`src/rtl/reduction_pkg.sv`:
```
// Shared definitions for the reduction accumulator and its tile sequencer:
// mode encodings, sequencer states and the tile/vector array types.
package reduction_pkg;

    localparam int PKG_TILE_SIZE = 4;
    localparam int PKG_ACC_WIDTH = 32;
    localparam int PKG_LEN_W     = 8;

    localparam logic [2:0] MODE_MAC   = 3'b000;
    localparam logic [2:0] MODE_OUTER = 3'b011;

    typedef enum logic [2:0] {
        S_IDLE,
        S_CLEAR,
        S_STREAM,
        S_DRAIN,
        S_RESULT
    } seq_state_e;

    typedef logic signed [PKG_ACC_WIDTH-1:0] acc_elem_t;
    typedef acc_elem_t [PKG_TILE_SIZE-1:0]   acc_vec_t;
    typedef acc_vec_t  [PKG_TILE_SIZE-1:0]   acc_tile_t;

    function automatic logic mode_legal(input logic [2:0] mode);
        return (mode == MODE_MAC) || (mode == MODE_OUTER);
    endfunction

endpackage

```
`src/rtl/reduction_tile_sequencer.sv`:
```
// Command-driven issuer between the tile buffer and the reduction accumulator;
// streams tiles, tracks the 2-cycle accumulator pipeline and presents results.
//
// state    | meaning
// ---------+--------------------------------------------------------------
// S_IDLE   | waiting for a command; illegal commands pulse cmd_err
// S_CLEAR  | one-cycle accumulator clear ahead of a MAC run
// S_STREAM | passing tiles straight through to the accumulator
// S_DRAIN  | waiting for the final issued tile to leave the pipeline
// S_RESULT | holding res_vec until the downstream handshake
module reduction_tile_sequencer
    import reduction_pkg::*;
#(
    parameter int TILE_SIZE = PKG_TILE_SIZE,
    parameter int ACC_WIDTH = PKG_ACC_WIDTH,
    parameter int LEN_W     = PKG_LEN_W
) (
    input  logic                                             clk,
    input  logic                                             rst_n,
    input  logic                                             cmd_valid,
    output logic                                             cmd_ready,
    input  logic [2:0]                                       cmd_mode,
    input  logic [LEN_W-1:0]                                 cmd_len,
    output logic                                             cmd_err,
    input  logic                                             tile_valid,
    output logic                                             tile_ready,
    input  logic signed [TILE_SIZE-1:0][TILE_SIZE-1:0][ACC_WIDTH-1:0] tile_data,
    output logic                                             acc_valid_in,
    output logic                                             acc_clear,
    output logic [2:0]                                       acc_mode,
    output logic signed [TILE_SIZE-1:0][TILE_SIZE-1:0][ACC_WIDTH-1:0] acc_mat,
    input  logic signed [TILE_SIZE-1:0][ACC_WIDTH-1:0]       acc_vec_out,
    input  logic                                             acc_valid_out,
    output logic                                             res_valid,
    input  logic                                             res_ready,
    output logic signed [TILE_SIZE-1:0][ACC_WIDTH-1:0]       res_vec,
    output logic                                             busy
);

    seq_state_e state_q, state_d;
    logic [2:0]       mode_q;
    logic [LEN_W-1:0] rem_q;
    logic [1:0]       last_pipe;
    logic signed [TILE_SIZE-1:0][ACC_WIDTH-1:0] res_vec_q;

    logic cmd_hs;
    logic cmd_bad;
    logic tile_hs;
    logic final_tile;
    logic capture;

    assign cmd_hs     = (state_q == S_IDLE) && cmd_valid;
    assign cmd_bad    = !mode_legal(cmd_mode) || (cmd_len == '0);
    assign tile_hs    = (state_q == S_STREAM) && tile_valid;
    // MAC produces one result after the last tile; OUTER one result per tile.
    assign final_tile = tile_hs && ((mode_q != MODE_MAC) || (rem_q == LEN_W'(1)));
    assign capture    = (state_q == S_DRAIN) && last_pipe[1];

    always_ff @(posedge clk) begin
        if (!rst_n) begin
            state_q   <= S_IDLE;
            mode_q    <= MODE_MAC;
            rem_q     <= '0;
            last_pipe <= '0;
            res_vec_q <= '0;
        end else begin
            state_q   <= state_d;
            last_pipe <= {last_pipe[0], final_tile};
            if (cmd_hs) begin
                mode_q <= cmd_mode;
                rem_q  <= cmd_len;
            end
            if (tile_hs && (rem_q != '0)) begin
                rem_q <= rem_q - LEN_W'(1);
            end
            if (capture) begin
                res_vec_q <= acc_vec_out;
            end
        end
    end

    always_comb begin
        state_d      = state_q;
        cmd_ready    = 1'b0;
        cmd_err      = 1'b0;
        tile_ready   = 1'b0;
        acc_valid_in = 1'b0;
        acc_clear    = 1'b0;
        acc_mat      = '0;
        res_valid    = 1'b0;
        busy         = (state_q != S_IDLE);

        case (state_q)
            S_IDLE: begin
                cmd_ready = 1'b1;
                if (cmd_valid) begin
                    if (cmd_bad) begin
                        cmd_err = 1'b1;
                    end else if (cmd_mode == MODE_MAC) begin
                        state_d = S_CLEAR;
                    end else begin
                        state_d = S_STREAM;
                    end
                end
            end
            S_CLEAR: begin
                acc_clear = 1'b1;
                state_d   = S_STREAM;
            end
            S_STREAM: begin
                tile_ready   = 1'b1;
                acc_valid_in = tile_valid;
                acc_mat      = tile_data;
                if (final_tile) begin
                    state_d = S_DRAIN;
                end
            end
            S_DRAIN: begin
                if (last_pipe[1]) begin
                    // Result is taken regardless; a missing valid flags a pipeline mismatch.
                    cmd_err = !acc_valid_out;
                    state_d = S_RESULT;
                end
            end
            S_RESULT: begin
                res_valid = 1'b1;
                if (res_ready) begin
                    state_d = ((mode_q == MODE_OUTER) && (rem_q != '0)) ? S_STREAM : S_IDLE;
                end
            end
            default: state_d = S_IDLE;
        endcase

        // Reset aborts immediately, so nothing is offered while it is asserted.
        if (!rst_n) begin
            cmd_ready    = 1'b0;
            cmd_err      = 1'b0;
            tile_ready   = 1'b0;
            acc_valid_in = 1'b0;
            acc_clear    = 1'b0;
            acc_mat      = '0;
            res_valid    = 1'b0;
            busy         = 1'b0;
        end
    end

    assign acc_mode = mode_q;
    assign res_vec  = res_vec_q;

endmodule

```
`config.mk`:
```
export PLATFORM = ihp-sg13g2
export DESIGN_NAME = reduction_tile_sequencer
export DESIGN_NICKNAME = d
export VERILOG_FILES = /design/src/rtl/reduction_pkg.sv /design/src/rtl/reduction_tile_sequencer.sv
export SDC_FILE = /design/constraint.sdc
export NUM_CORES = 1
export LEC_CHECK = 0
export BUFFER_PORTS_ARGS = -buffer_cell sg13g2_buf_4
export CAP_MARGIN = 20
export CORE_AREA = 24 24 427 430
export CTS_CLUSTER_SIZE = 5
export DETAILED_ROUTE_END_ITERATION = 7
export DIE_AREA = 0 0 451 454
export PLACE_DENSITY = 0.4
export REMOVE_ABC_BUFFERS = 1
export SETUP_SLACK_MARGIN = 0.02
export SYNTH_ARGS = -nofsm -noshare
export SYNTH_HDL_FRONTEND = slang
export SYNTH_SLANG_ARGS = --single-unit
```
`constraint.sdc`:
```
create_clock -name clk -period 1.6 [get_ports clk]
set_input_delay 0 -clock clk [delete_from_list [all_inputs] [get_ports clk]]
set_output_delay 0 -clock clk [all_outputs]
set_load 0.05 [all_outputs]
```
# [After elaboration in Yosys (flattened, before gate mapping)]
# Index checks and enable logic that the tools add are counted.
# Widths: inputs -> output; s select.
[totals] register_bits=144 out_inout_bits=650
[op_classes] n_addsub=1 eq_ne=12 muxes=28 n_reduce_logical=19
[op_table] op="$mux 512" count=2
[op_table] op="$mux 8" count=2
[op_table] op="$mux 1" count=15
[op_table] op="$mux 3" count=5
[op_table] op="$pmux 3 s5" count=1
[op_table] op="$eq 3x2->1 const B" count=4
[op_table] op="$ne 2x2->1 const B" count=5
[op_table] op="$eq 8x1->1 const B" count=1
[op_table] op="$logic_not 8->1" count=1
[op_table] op="$reduce_bool 8->1" count=1
[op_table] op="$sub 8x1->8 const B" count=1
[op_table] op="$logic_and 1x1->1" count=6
[op_table] op="$logic_not 3->1" count=2
[op_table] op="$reduce_bool 3->1" count=2
[op_table] op="$reduce_and 5->1" count=1
[op_table] op="$mux 2" count=2
[op_table] op="$eq 3x1->1 const B" count=1
[op_table] op="$eq 3x3->1 const B" count=1
[op_table] op="$logic_or 1x1->1" count=3
[op_table] op="$logic_not 1->1" count=2
[op_table] op="$pmux 1 s2" count=1
[op_table] op="$reduce_bool 2->1" count=1

# [Logic depth before layout (Yosys ltp)]
# Gate-level depths: netlist (run 1).
[logic_depth] ltp_word=8 mapped_depth=8 mapped_depth_nobuf=5

# [Worst setup path before layout (run 1)]
# Ideal clock, no wire load.
[synth_path] path_type="flip-flop to output port" from="register state_q[1]" to="output port cmd_err" arrival_ns=1.180 required_time_ns=1.600 slack_ns=0.420 path_stages_with_launch=9 path_buffers=4 path_cell_list="dfrbpq_1 buf_8 nor2b_2 and3_1 buf_8 buf_8 buf_4 nand2b_1 a21oi_1"
[synth_via] elab_chain_len=3 word_cells_on_any_way=4 classes_between="eq/ne: 1; mux: 2; reduce/logical: 1"
[synth_rtl] item="start: declaration" line_no="reduction_tile_sequencer.sv:40" source="seq_state_e state_q, state_d;"
[synth_rtl] item="start signal: assignment" line_no="reduction_tile_sequencer.sv:67" source="state_q <= state_d;"
[synth_rtl] item="$eq 3x2->1 or $logic_not 3->1 (tied branches)" line_no="reduction_tile_sequencer.sv:93" source="case (state_q)"
[synth_rtl] item="$pmux 1 s2 (*)" line_no="reduction_tile_sequencer.sv:93"
[synth_rtl] item="$mux 1 (*)" line_no="reduction_tile_sequencer.sv:135" source="if (!rst_n) begin"
[synth_rtl] item="end: declaration" line_no="reduction_tile_sequencer.sv:24" source="output logic cmd_err,"
# Every way passes the cells marked *; elsewhere a longest branch is shown, timed or not.

# [Worst setup path after layout (run 1)]
[layout_path] from="register state_q[1]" to="register rem_q[0]"
[layout_via] elab_chain_len=4 word_cells_on_any_way=7 classes_between="eq/ne: 1; mux: 1; reduce/logical: 5"
[layout_rtl] item="$eq 3x2->1" line_no="reduction_tile_sequencer.sv:54" source="assign tile_hs = (state_q == S_STREAM) && tile_valid;"
[layout_rtl] item="$logic_and 1x1->1" line_no="reduction_tile_sequencer.sv:54"
[layout_rtl] item="$logic_and 1x1->1" line_no="reduction_tile_sequencer.sv:73" source="if (tile_hs && (rem_q != '0)) begin"
[layout_rtl] item="$mux 8 or $reduce_bool 2->1 (tied branches)"
[layout_rtl] item="end signal: assignment" line_no="reduction_tile_sequencer.sv:71" source="rem_q <= cmd_len;"
[layout_rtl] item="end signal: assignment" line_no="reduction_tile_sequencer.sv:74" source="rem_q <= rem_q - LEN_W'(1);"
[layout_rtl] item="end: declaration" line_no="reduction_tile_sequencer.sv:42" source="logic [LEN_W-1:0] rem_q;"
# Parallel ways exist; a longest one is shown, timed or not.
# A chain may end at the register's enable or synchronous reset.

==> results.json, run 1 <==
{
  "cts_buffers": 49,
  "drv_slew": 0,
  "tapCellCount": 0,
  "cp-end-kind": "register",
  "drt-total-wl_um": 192000,
  "syn_area_per_cell_sq_um": 13.8,
  "p_leak_nw": 7780,
  "clockRootBuffer": "buf_16",
  "synth_warnings": 1,
  "ys_ff_latch": 144,
  "nNetsFinal": 3645,
  "hp-class": "in2reg",
  "crit_fanout": 6,
  "ys_types": 31,
  "min_period_over_period_pct": 90.9,
  "hold_viol": 0,
  "dpl-instance-area_sq_um": 37500,
  "synth.cell_area_sq_um": 17300,
  "worstMarginPinSlew_ns": 0.343,
  "grt_pass1_wl_um": 228000,
  "layout_commonest_cell": "buf_4",
  "violations": "fanout limit",
  "vias": 15700,
  "portBuffers": 1306,
  "synthCells": 1255,
  "cts_tree": "done",
  "holdWs_ns": 0.0887,
  "start_kind": "register",
  "finalInstanceArea_sq_um": 45300,
  "grt_max_degree": 17,
  "place_inst": 2775,
  "core_sq_um": 161000,
  "clkSinkCount": 144,
  "drv_fanout": 1,
  "drive_gt1_share_pct": 50.9,
  "syn_to_final_growth_pct": 162,
  "clk_latency_ns": 0.31,
  "setup_violations": 0,
  "critPathArrivalTime_ns": 1.64,
  "status": "finished, violations left",
  "rsz0062_at_grt": "true",
  "min_period_ns": 1.45,
  "grt-ovfl-total": 0,
  "final_cell_mix": "buf_4 (1143), and2_1 (473), buf_8 (236)",
  "die_w_um": 451,
  "wl_per_cell_um": 64.0,
  "n_fill_cell": 11100,
  "drc": 0,
  "drtPass1Iterations": 5,
  "vdd_drop_max_v": 0.0136,
  "io_pins": 1307,
  "drt_iter0_markers": 1160,
  "via_per_inst": 5.22,
  "power_density_nw_per_um2": 310,
  "fp-row-count": 106,
  "htree_levels": 5,
  "crit_type": "reg2reg",
  "gp_congestion": 0.727,
  "grt_usage_pct": 11.6,
  "crit_required_ns": 1.79,
  "relSlewSlack_pct": 86.3,
  "clock_skew_ns": 0.0211,
  "path_clk_slew_ns": 0.02,
  "layoutNonFillerInstCount": 3005,
  "dieHeight_um": 454,
  "synthFlopType": "dfrbpq_1",
  "antenna_found_initial": 26,
  "yosysSeqAreaShare_pct": 40.8,
  "initial_core_util_pct": 10.7,
  "grt_pass1_vias": 16600,
  "die_area_sq_um": 205000,
  "postRouteAntennaNets": 0,
  "clock.fmax_ghz": 0.687,
  "drv_cap": 0,
  "clk_path_buf_depth": 3,
  "dp_hpwl_um": 180000
}
==> through the flow <==
step,setup slack [ns],power (W),setup TNS [ns],utilization [%]
floorplan,-12.80,0.00600,-6601.24,-
finish,0.145,0.0140,0,28.0
global route,-0.0567,0.0144,-0.545,28.0
CTS,-0.000949,0.0140,-0.000949,26.6
detailed placement,-0.0448,0.00737,-0.368,23.2
global placement,0.216,0.00737,0,23.2
==> synth_stat cells, types with 4 or more instances <==
library cell	number	area (sq um)
and2_1	524	4750
dfrbpq_1	144	7050
nand2_1	144	1050
a21oi_1	140	1270
nand2b_1	131	1190
buf_2	65	590
buf_8	23	543
buf_1	16	116
nor2_1	9	65.3
nor3_1	8	72.6
buf_4	6	87.1
nand3_1	5	45.4
a221oi_1	4	58.1
a22oi_1	4	43.4
inv_1	4	21.8
==> final cells by class <==
type	count	area (sq um)	share of cell area, %
Timing Repair Buffer	1649	25800	57.0
Multi-Input combinational cell	996	8990	19.9
Sequential cell	144	7060	15.6
Clock buffer	49	2220	4.91
Tie cell	144	1050	2.31
Clock inverter	16	87.1	0.192
Inverter	4	21.8	0.0481
Antenna cell	3	16.3	0.0361
==> power breakdown <==
group          switching [W]  internal [W]
clock network        0.00170       0.00446
logic                0.00134       0.00158
registers          0.0000189       0.00491
==> worst paths after layout <==
path           startpoint            to  slack [ns]  cells past startpoint
min reg2reg  last_pipe[0]  last_pipe[1]        0.26                      1
min                 rst_n    res_vec[1]        0.09                      3
max reg2reg    state_q[1]      rem_q[0]        0.15                      8
max            state_q[1]      rem_q[0]        0.15                      8
==> registers in the layout, indices dropped and copies added (netlist names) <==
name	flops
state_q	3
res_vec	128
rem_q	8
last_pipe	2
acc_mode	3
==> worst max-delay path: stages, from the launching register on <==
cell           delay, ns
dfrbpq_2            0.19
buf_1               0.09
nor3_2              0.12
buf_2               0.14
nand2_2             0.12
buf_1               0.13
o21ai_1             0.11
nor3_1              0.06
dlygate4sd3_1       0.38
==> what timing repair did <==
action,CTS,global route
endpoints found under the hold margin,144,0
setup endpoints to repair,458,376
hold buffers,148,0
pin swaps,2,29
resized for setup,138,282
cloned,0,0
setup buffers,0,14
==> routing by layer <==
layer	global-route usage [%]	routed length, um	up-vias
Metal5	0.631	3640	-
Metal4	0.469	5140	100
Metal3	22.1	99900	482
Metal2	23.2	83700	7717
Metal1	-	-	7380
==> cells by family after synthesis <==
logic type	after synthesis	share of synthesized area (%)
buffers and inverters	114	7.84
and+or+nand+nor	842	43.0
DFF	144	40.8
muxes	1	0.105
AOI/OAI and AO/OA	153	8.24
other	1	0.0419
Power figures use the tool's default switching activity.
==> run 2: changes to the inputs <==
==> constraint.sdc (replaced) <==
create_clock -name clk -period 1.7 [get_ports clk]
set_input_delay 0 -clock clk [delete_from_list [all_inputs] [get_ports clk]]
set_output_delay 0 -clock clk [all_outputs]
set_load 0.05 [all_outputs]
==> run 2 against run 1 <==
The run still ends with fanout limit unresolved. Wire length grew 0.48%. Clock skew grew 0.0019 ns. Setup slack gained 0.028 ns. Sequential share of layout area grew 0.92 points. Critical path depth is the same.
==> results.json, run 2 (synthesis results as in run 1) <==
{
  "portBuffers": 1306,
  "grt_pass1_wl_um": 230000,
  "cp_cell_sequence": "nand2b_2 -> nor3_2 -> buf_8 -> buf_2 -> buf_2 -> buf_4 -> and2_1 -> buf_4",
  "critPathArrivalTime_ns": 1.53,
  "largest_register_ffs": 128,
  "grt_usage_pct": 11.7,
  "crit_buf_inv": 5,
  "path_clk_slew_ns": 0.02,
  "power_density_nw_per_um2": 305,
  "setup_violations": 0,
  "min_period_over_period_pct": 89.8,
  "path_delay_family": "buffers and inverters",
  "cts_tree": "done",
  "via_per_inst": 5.24,
  "clkSinkCount": 144,
  "crit_fanout": 8,
  "cp-end-kind": "output pin",
  "holdPathEnd": "acc_mat[149]",
  "core_sq_um": 161000,
  "min_period_ns": 1.53,
  "die_area_sq_um": 205000,
  "drtPass1Iterations": 4,
  "p_int_w": 0.0102,
  "clockRootBuffer": "buf_16",
  "pwr-share-comb_pct": 19.7,
  "initial_core_util_pct": 10.7,
  "rsz0062_at_grt": "true",
  "start_kind": "register",
  "rrSetupSlack_ns": 0.17,
  "rr_startpoint": "state_q[2]",
  "routed-wl-metal4_um": 4500,
  "drv_fanout": 1,
  "fp-row-count": 106,
  "crit_required_ns": 1.70,
  "status": "finished, violations left",
  "worstMarginPinSlew_ns": 0.321,
  "drt_iter0_markers": 1066,
  "dr_wl_metal3_um": 99600,
  "clock_skew_ns": 0.0230,
  "drv_cap": 0,
  "hp-class": "in2out",
  "grt-ovfl-total": 0,
  "drv_slew": 0,
  "vias": 15800,
  "crit-reg2reg-capture": "rem_q[3]",
  "vdd_drop_max_v": 0.0144,
  "dieHeight_um": 454,
  "nNetsFinal": 3650,
  "hold_viol": 0,
  "p_sw_w": 0.00285,
  "crit_slowest_cell": "dfrbpq_2",
  "regArea_sq_um": 7060,
  "gp_congestion": 0.725,
  "setup_ws_ns": 0.174,
  "crit_type": "reg2out",
  "grt_pass1_vias": 16800,
  "clock.fmax_ghz": 0.655,
  "relSlewSlack_pct": 87.2,
  "grt_max_degree": 17,
  "die_w_um": 451,
  "dp_hpwl_um": 181000,
  "clock_power_share_pct": 44.7,
  "holdCritStartpoint": "tile_data[149]",
  "syn_to_final_growth_pct": 147,
  "reg2reg_depth": 8,
  "drt-total-wl_um": 193000,
  "tapCellCount": 0,
  "io_pins": 1307,
  "min_path_cells": 3,
  "drive_gt1_share_pct": 48.4,
  "p_sw_share_pct": 21.9,
  "p_leak_nw": 7830,
  "clk_path_buf_depth": 3,
  "multi_input_area_sq_um": 8920,
  "metal2_length_um": 85200,
  "seq_power_share_pct": 35.6,
  "layoutNonFillerInstCount": 3008,
  "n_fill_cell": 11300,
  "final_cell_mix": "buf_4 (1316), and2_1 (521), dlygate4sd3_1 (152)",
  "clk_latency_ns": 0.31,
  "pre_cts_ws_ns": 0.156,
  "place_inst": 2777,
  "violations": "fanout limit",
  "htree_levels": 5,
  "drc": 0,
  "cts_buffers": 49,
  "layout_commonest_cell": "buf_4",
  "antenna_found_initial": 18,
  "max_stage_delay_ns": 0.20,
  "wl_per_cell_um": 64.2,
  "postRouteAntennaNets": 0
}
run 2: cell count changes in the layout (fill, tap and decap cells not counted), sizes merged:
| cell | previous run | this run |
|---|---|---|
| antennanp | 3 | 1 |
| buf | 1550 | 1551 |
| dlygate4sd3 | 148 | 152 |
run 2: worst max-delay path by stage:
| stage | end | startpoint | cells after the start | slack (ns) |
|---|---|---|---|---|
| 3_5_place_dp | res_vec[114] | state_q[1] | 8 | 0.16 |
| 6_report | acc_mat[507] | state_q[0] | 8 | 0.17 |
| 5_1_grt | acc_mat[429] | state_q[0] | 8 | -0.04 |
| 2_1_floorplan | state_q[0] | state_q[0] | 5 | -12.70 |
| 3_3_place_gp | acc_mat[368] | state_q[0] | 8 | 0.28 |
| 4_1_cts | acc_mat[429] | state_q[1] | 8 | 0.01 |
run 2: area by class of cell:
class,count,area share [%]
Clock buffer,49,5.20
Sequential cell,144,16.5
Multi-Input combinational cell,996,20.9
Antenna cell,1,0.0127
Clock inverter,16,0.204
Tie cell,144,2.44
Inverter,4,0.0552
Timing Repair Buffer,1654,54.7
run 2: power by group through the flow:
stage | registers, W | logic [W] | clock network [W]
floorplan | 0.00467 | 0.000970 | 0
global placement | 0.00467 | 0.00226 | 0
detailed placement | 0.00467 | 0.00226 | 0
CTS | 0.00464 | 0.00254 | 0.00593
global route | 0.00464 | 0.00267 | 0.00612
finish | 0.00464 | 0.00256 | 0.00582
run 2: metal layers:
metal	track usage, %	share of wire (%)	vias up
Metal2	23.7	44	7867
Metal1	-	-	7382
Metal4	0.441	2.3	90
Metal3	22.0	52	423
Metal5	0.766	2.0	-
run 2: per-stage QoR:
step	area (sq um)	hold WS (ns)	total power, W	setup TNS [ns]	utilization [%]
global placement	37400	0.170	0.00693	0	23.2
global route	42700	0.121	0.0134	-1.28	26.5
detailed placement	37500	0.171	0.00693	0	23.2
floorplan	17000	0.0865	0.00564	-6536.54	-
finish	42800	0.221	0.0130	0	26.5
CTS	42500	0.114	0.0131	0	26.4
run 2: timing repair:
item                       in CTS  in global routing
hold endpoints to repair      144                  0
setup endpoints to repair     351                388
hold buffers                  152                  0
pin swaps                       1                  1
setup buffers                  13                  2
resized for setup              52                 51
run 2: worst min-delay path: stages:
cell and delay [ns]:
buf_4 0.05, and2_1 0.06, buf_4 0.10
==> run 3: changes to the inputs <==
--- a/config.mk
+++ b/config.mk
@@ -5,15 +5,16 @@
 export SDC_FILE = /design/constraint.sdc
 export NUM_CORES = 1
 export LEC_CHECK = 0
+export ABC_AREA = 1
 export BUFFER_PORTS_ARGS = -buffer_cell sg13g2_buf_4
 export CAP_MARGIN = 20
-export CORE_AREA = 24 24 427 430
+export CORE_AREA = 24 24 418 421
 export CTS_CLUSTER_SIZE = 5
 export DETAILED_ROUTE_END_ITERATION = 7
-export DIE_AREA = 0 0 451 454
-export PLACE_DENSITY = 0.4
+export DIE_AREA = 0 0 442 445
+export PLACE_DENSITY = 0.41
 export REMOVE_ABC_BUFFERS = 1
-export SETUP_SLACK_MARGIN = 0.02
+export SETUP_SLACK_MARGIN = 0.2
 export SYNTH_ARGS = -nofsm -noshare
 export SYNTH_HDL_FRONTEND = slang
 export SYNTH_SLANG_ARGS = --single-unit
==> run 3 against run 2 <==
Power up 82%. Sequential share of layout area fell by 3.1 points. Critical endpoint is now state_q[1]. Critical path type is now reg2reg. Critical path depth rose by 13. The run ends with fanout limit, setup timing unresolved. Synthesized cell count rose by 2.2%.
==> results.json, run 3 <==
{
  "die_area_sq_um": 197000,
  "routed-wl-metal4_um": 5670,
  "antenna_found_initial": 6,
  "drive_gt1_share_pct": 64.5,
  "ys_ff_latch": 144,
  "rsz0062_at_grt": "true",
  "clock_skew_ns": 0.0330,
  "setup_violations": 1,
  "min_period_ns": 1.78,
  "dr_wl_metal3_um": 103000,
  "grt_max_degree": 17,
  "clock.fmax_ghz": 0.561,
  "via_per_inst": 5.27,
  "drtPass1Iterations": 5,
  "crit_type": "reg2reg",
  "ys_top_cells_by_count": "nor2b_1 (475), inv_1 (147), dfrbpq_1 (144)",
  "path_clk_slew_ns": 0.02,
  "dp_hpwl_um": 188000,
  "holdCritStartpoint": "rst_n",
  "clockRootBuffer": "buf_16",
  "yosysTopAreaCell": "dfrbpq_1",
  "critPathArrivalTime_ns": 1.99,
  "largest_register_ffs": 128,
  "synthFlopType": "dfrbpq_1",
  "clkSinkCount": 144,
  "final_core_util_pct": 34.1,
  "worstMarginPinSlew_ns": 0.269,
  "synth.cell_area_sq_um": 18600,
  "drt-total-wl_um": 204000,
  "finalPower_w": 0.0237,
  "initial_core_util_pct": 12.0,
  "vias": 16300,
  "yosysSeqAreaShare_pct": 38.0,
  "min_period_over_period_pct": 105,
  "synth_warnings": 1,
  "layout_commonest_cell": "buf_4",
  "relSlewSlack_pct": 89.3,
  "io_pins": 1307,
  "cp-end-kind": "register",
  "violations": "fanout limit, setup timing",
  "core_sq_um": 155000,
  "setup_ws_ns": -0.0819,
  "clk_path_buf_depth": 3,
  "tapCellCount": 0,
  "power_density_nw_per_um2": 449,
  "startpoint": "state_q[2]",
  "synthTopCellsByArea": "dfrbpq_1 (38%), nor2b_1 (23%), buf_16 (8.6%)",
  "crit-reg2reg-capture": "state_q[1]",
  "postRouteAntennaNets": 0,
  "reg2reg_depth": 21,
  "cts_buffers": 49,
  "crit_required_ns": 1.91,
  "rrSetupSlack_ns": -0.08,
  "fp-row-count": 104,
  "grt-ovfl-total": 0,
  "portBuffers": 1306,
  "ys_types": 28,
  "cts_tree": "done",
  "start_kind": "register",
  "grt_pass1_wl_um": 239000,
  "metal2_length_um": 93900,
  "final_cell_mix": "buf_4 (861), buf_8 (468), nor2b_2 (453)",
  "grt_pass1_vias": 16500,
  "drv_fanout": 1,
  "drc": 0,
  "synthCells": 1282,
  "drt_iter0_markers": 1264,
  "synth_most_common_cell": "nor2b_1",
  "dieHeight_um": 445,
  "syn_to_final_growth_pct": 184,
  "holdPathEnd": "res_vec[87]",
  "drv_slew": 0,
  "hp-class": "in2reg",
  "die_w_um": 442,
  "grt_usage_pct": 12.8,
  "gp_congestion": 0.726,
  "drv_cap": 0,
  "yosysTopAreaCellShare_pct": 38.0,
  "nNetsFinal": 3729,
  "hold_viol": 0,
  "htree_levels": 5,
  "clk_latency_ns": 0.33,
  "crit_fanout": 4,
  "status": "finished, violations left",
  "syn_area_per_cell_sq_um": 14.5,
  "p_leak_nw": 7120,
  "min_path_cells": 4,
  "vdd_drop_max_v": 0.0146,
  "rr_startpoint": "state_q[2]",
  "wl_per_cell_um": 66.2
}
[run 3: cell types whose count changed in the layout (fill, tap and decap cells not counted), moves of 133 or more]
cell	change
and2_1	-520
buf_4	-455
buf_8	+445
o21ai_1	+133
inv_1	+143
nor2b_2	+452
[run 3: cell families after synthesis]
logic type | Yosys count | share of synthesized area (%)
other | 1 | 0.0391
DFF | 144 | 38.0
buffers and inverters | 255 | 18.3
and+or+nand+nor | 596 | 29.6
AOI/OAI and AO/OA | 286 | 14.1
[run 3: power breakdown]
group	total, W	internal, W	switching [W]
Clock	0.00583	0.00420	0.00162
Combinational	0.0131	0.00674	0.00632
Sequential	0.00480	0.00474	0.0000568
Total	0.0237	0.0157	0.00799
[run 3: critical path, stage by stage, from the launching register on]
cell and delay [ns]:
dfrbpq_2 0.20, nor3_2 0.05, inv_2 0.04, buf_1 0.07, buf_1 0.06, buf_1 0.07, buf_1 0.07, buf_1 0.07
buf_2 0.08, buf_2 0.08, buf_1 0.07, buf_1 0.07, buf_2 0.08, buf_2 0.07, buf_1 0.07, buf_1 0.07
buf_2 0.09, nand2_2 0.06, nor2_2 0.08, nand2_2 0.05, nor3_2 0.10, nor2_2 0.05
[run 3: worst max path at each step]
stage	to	slack, ns	cells after the start
2_1_floorplan	res_vec[0]	-2.82	5
3_3_place_gp	acc_mat[194]	0.17	11
3_5_place_dp	acc_mat[295]	0.16	11
4_1_cts	acc_mat[223]	0.12	11
5_1_grt	state_q[1]	-0.13	21
6_report	state_q[1]	-0.08	21
[run 3: per-stage QoR]
step	hold slack (ns)	instances	setup TNS, ns	worst slack (ns)	instance area [sq um]
finish	0.0795	3087	-0.0819	-0.0819	52700
global route	0.00359	3087	-10.30	-0.134	52700
CTS	0.0303	3037	0	0.118	45600
detailed placement	0.200	2804	0	0.161	37500
global placement	0.201	2802	0	0.170	37500
floorplan	0.0794	1321	-1393.89	-2.82	17100
[run 3: final cells by class]
type | instances | area, sq um
repair buffers | 1700 | 31800
diodes | 1 | 5.44
clock buffers | 49 | 2220
flip-flops and latches | 144 | 7060
clock inverters | 16 | 87.1
multi-input cells | 882 | 9630
fillers | 10100 | 102000
tie cells | 144 | 1050
inverters | 151 | 873
[run 3: repair_timing]
action,4_1_cts,5_1_grt
pin swaps,2,6
gates resized for setup,510,755
endpoints found under the setup margin,506,624
endpoints found under the hold margin,143,8
hold buffers,143,1
setup buffers,25,48
[run 3: layer usage]
layer	share of wire, %	track usage (%)
Metal5	0.89	0.352
Metal3	50	23.5
Metal4	2.8	0.544
Metal2	46	27.1
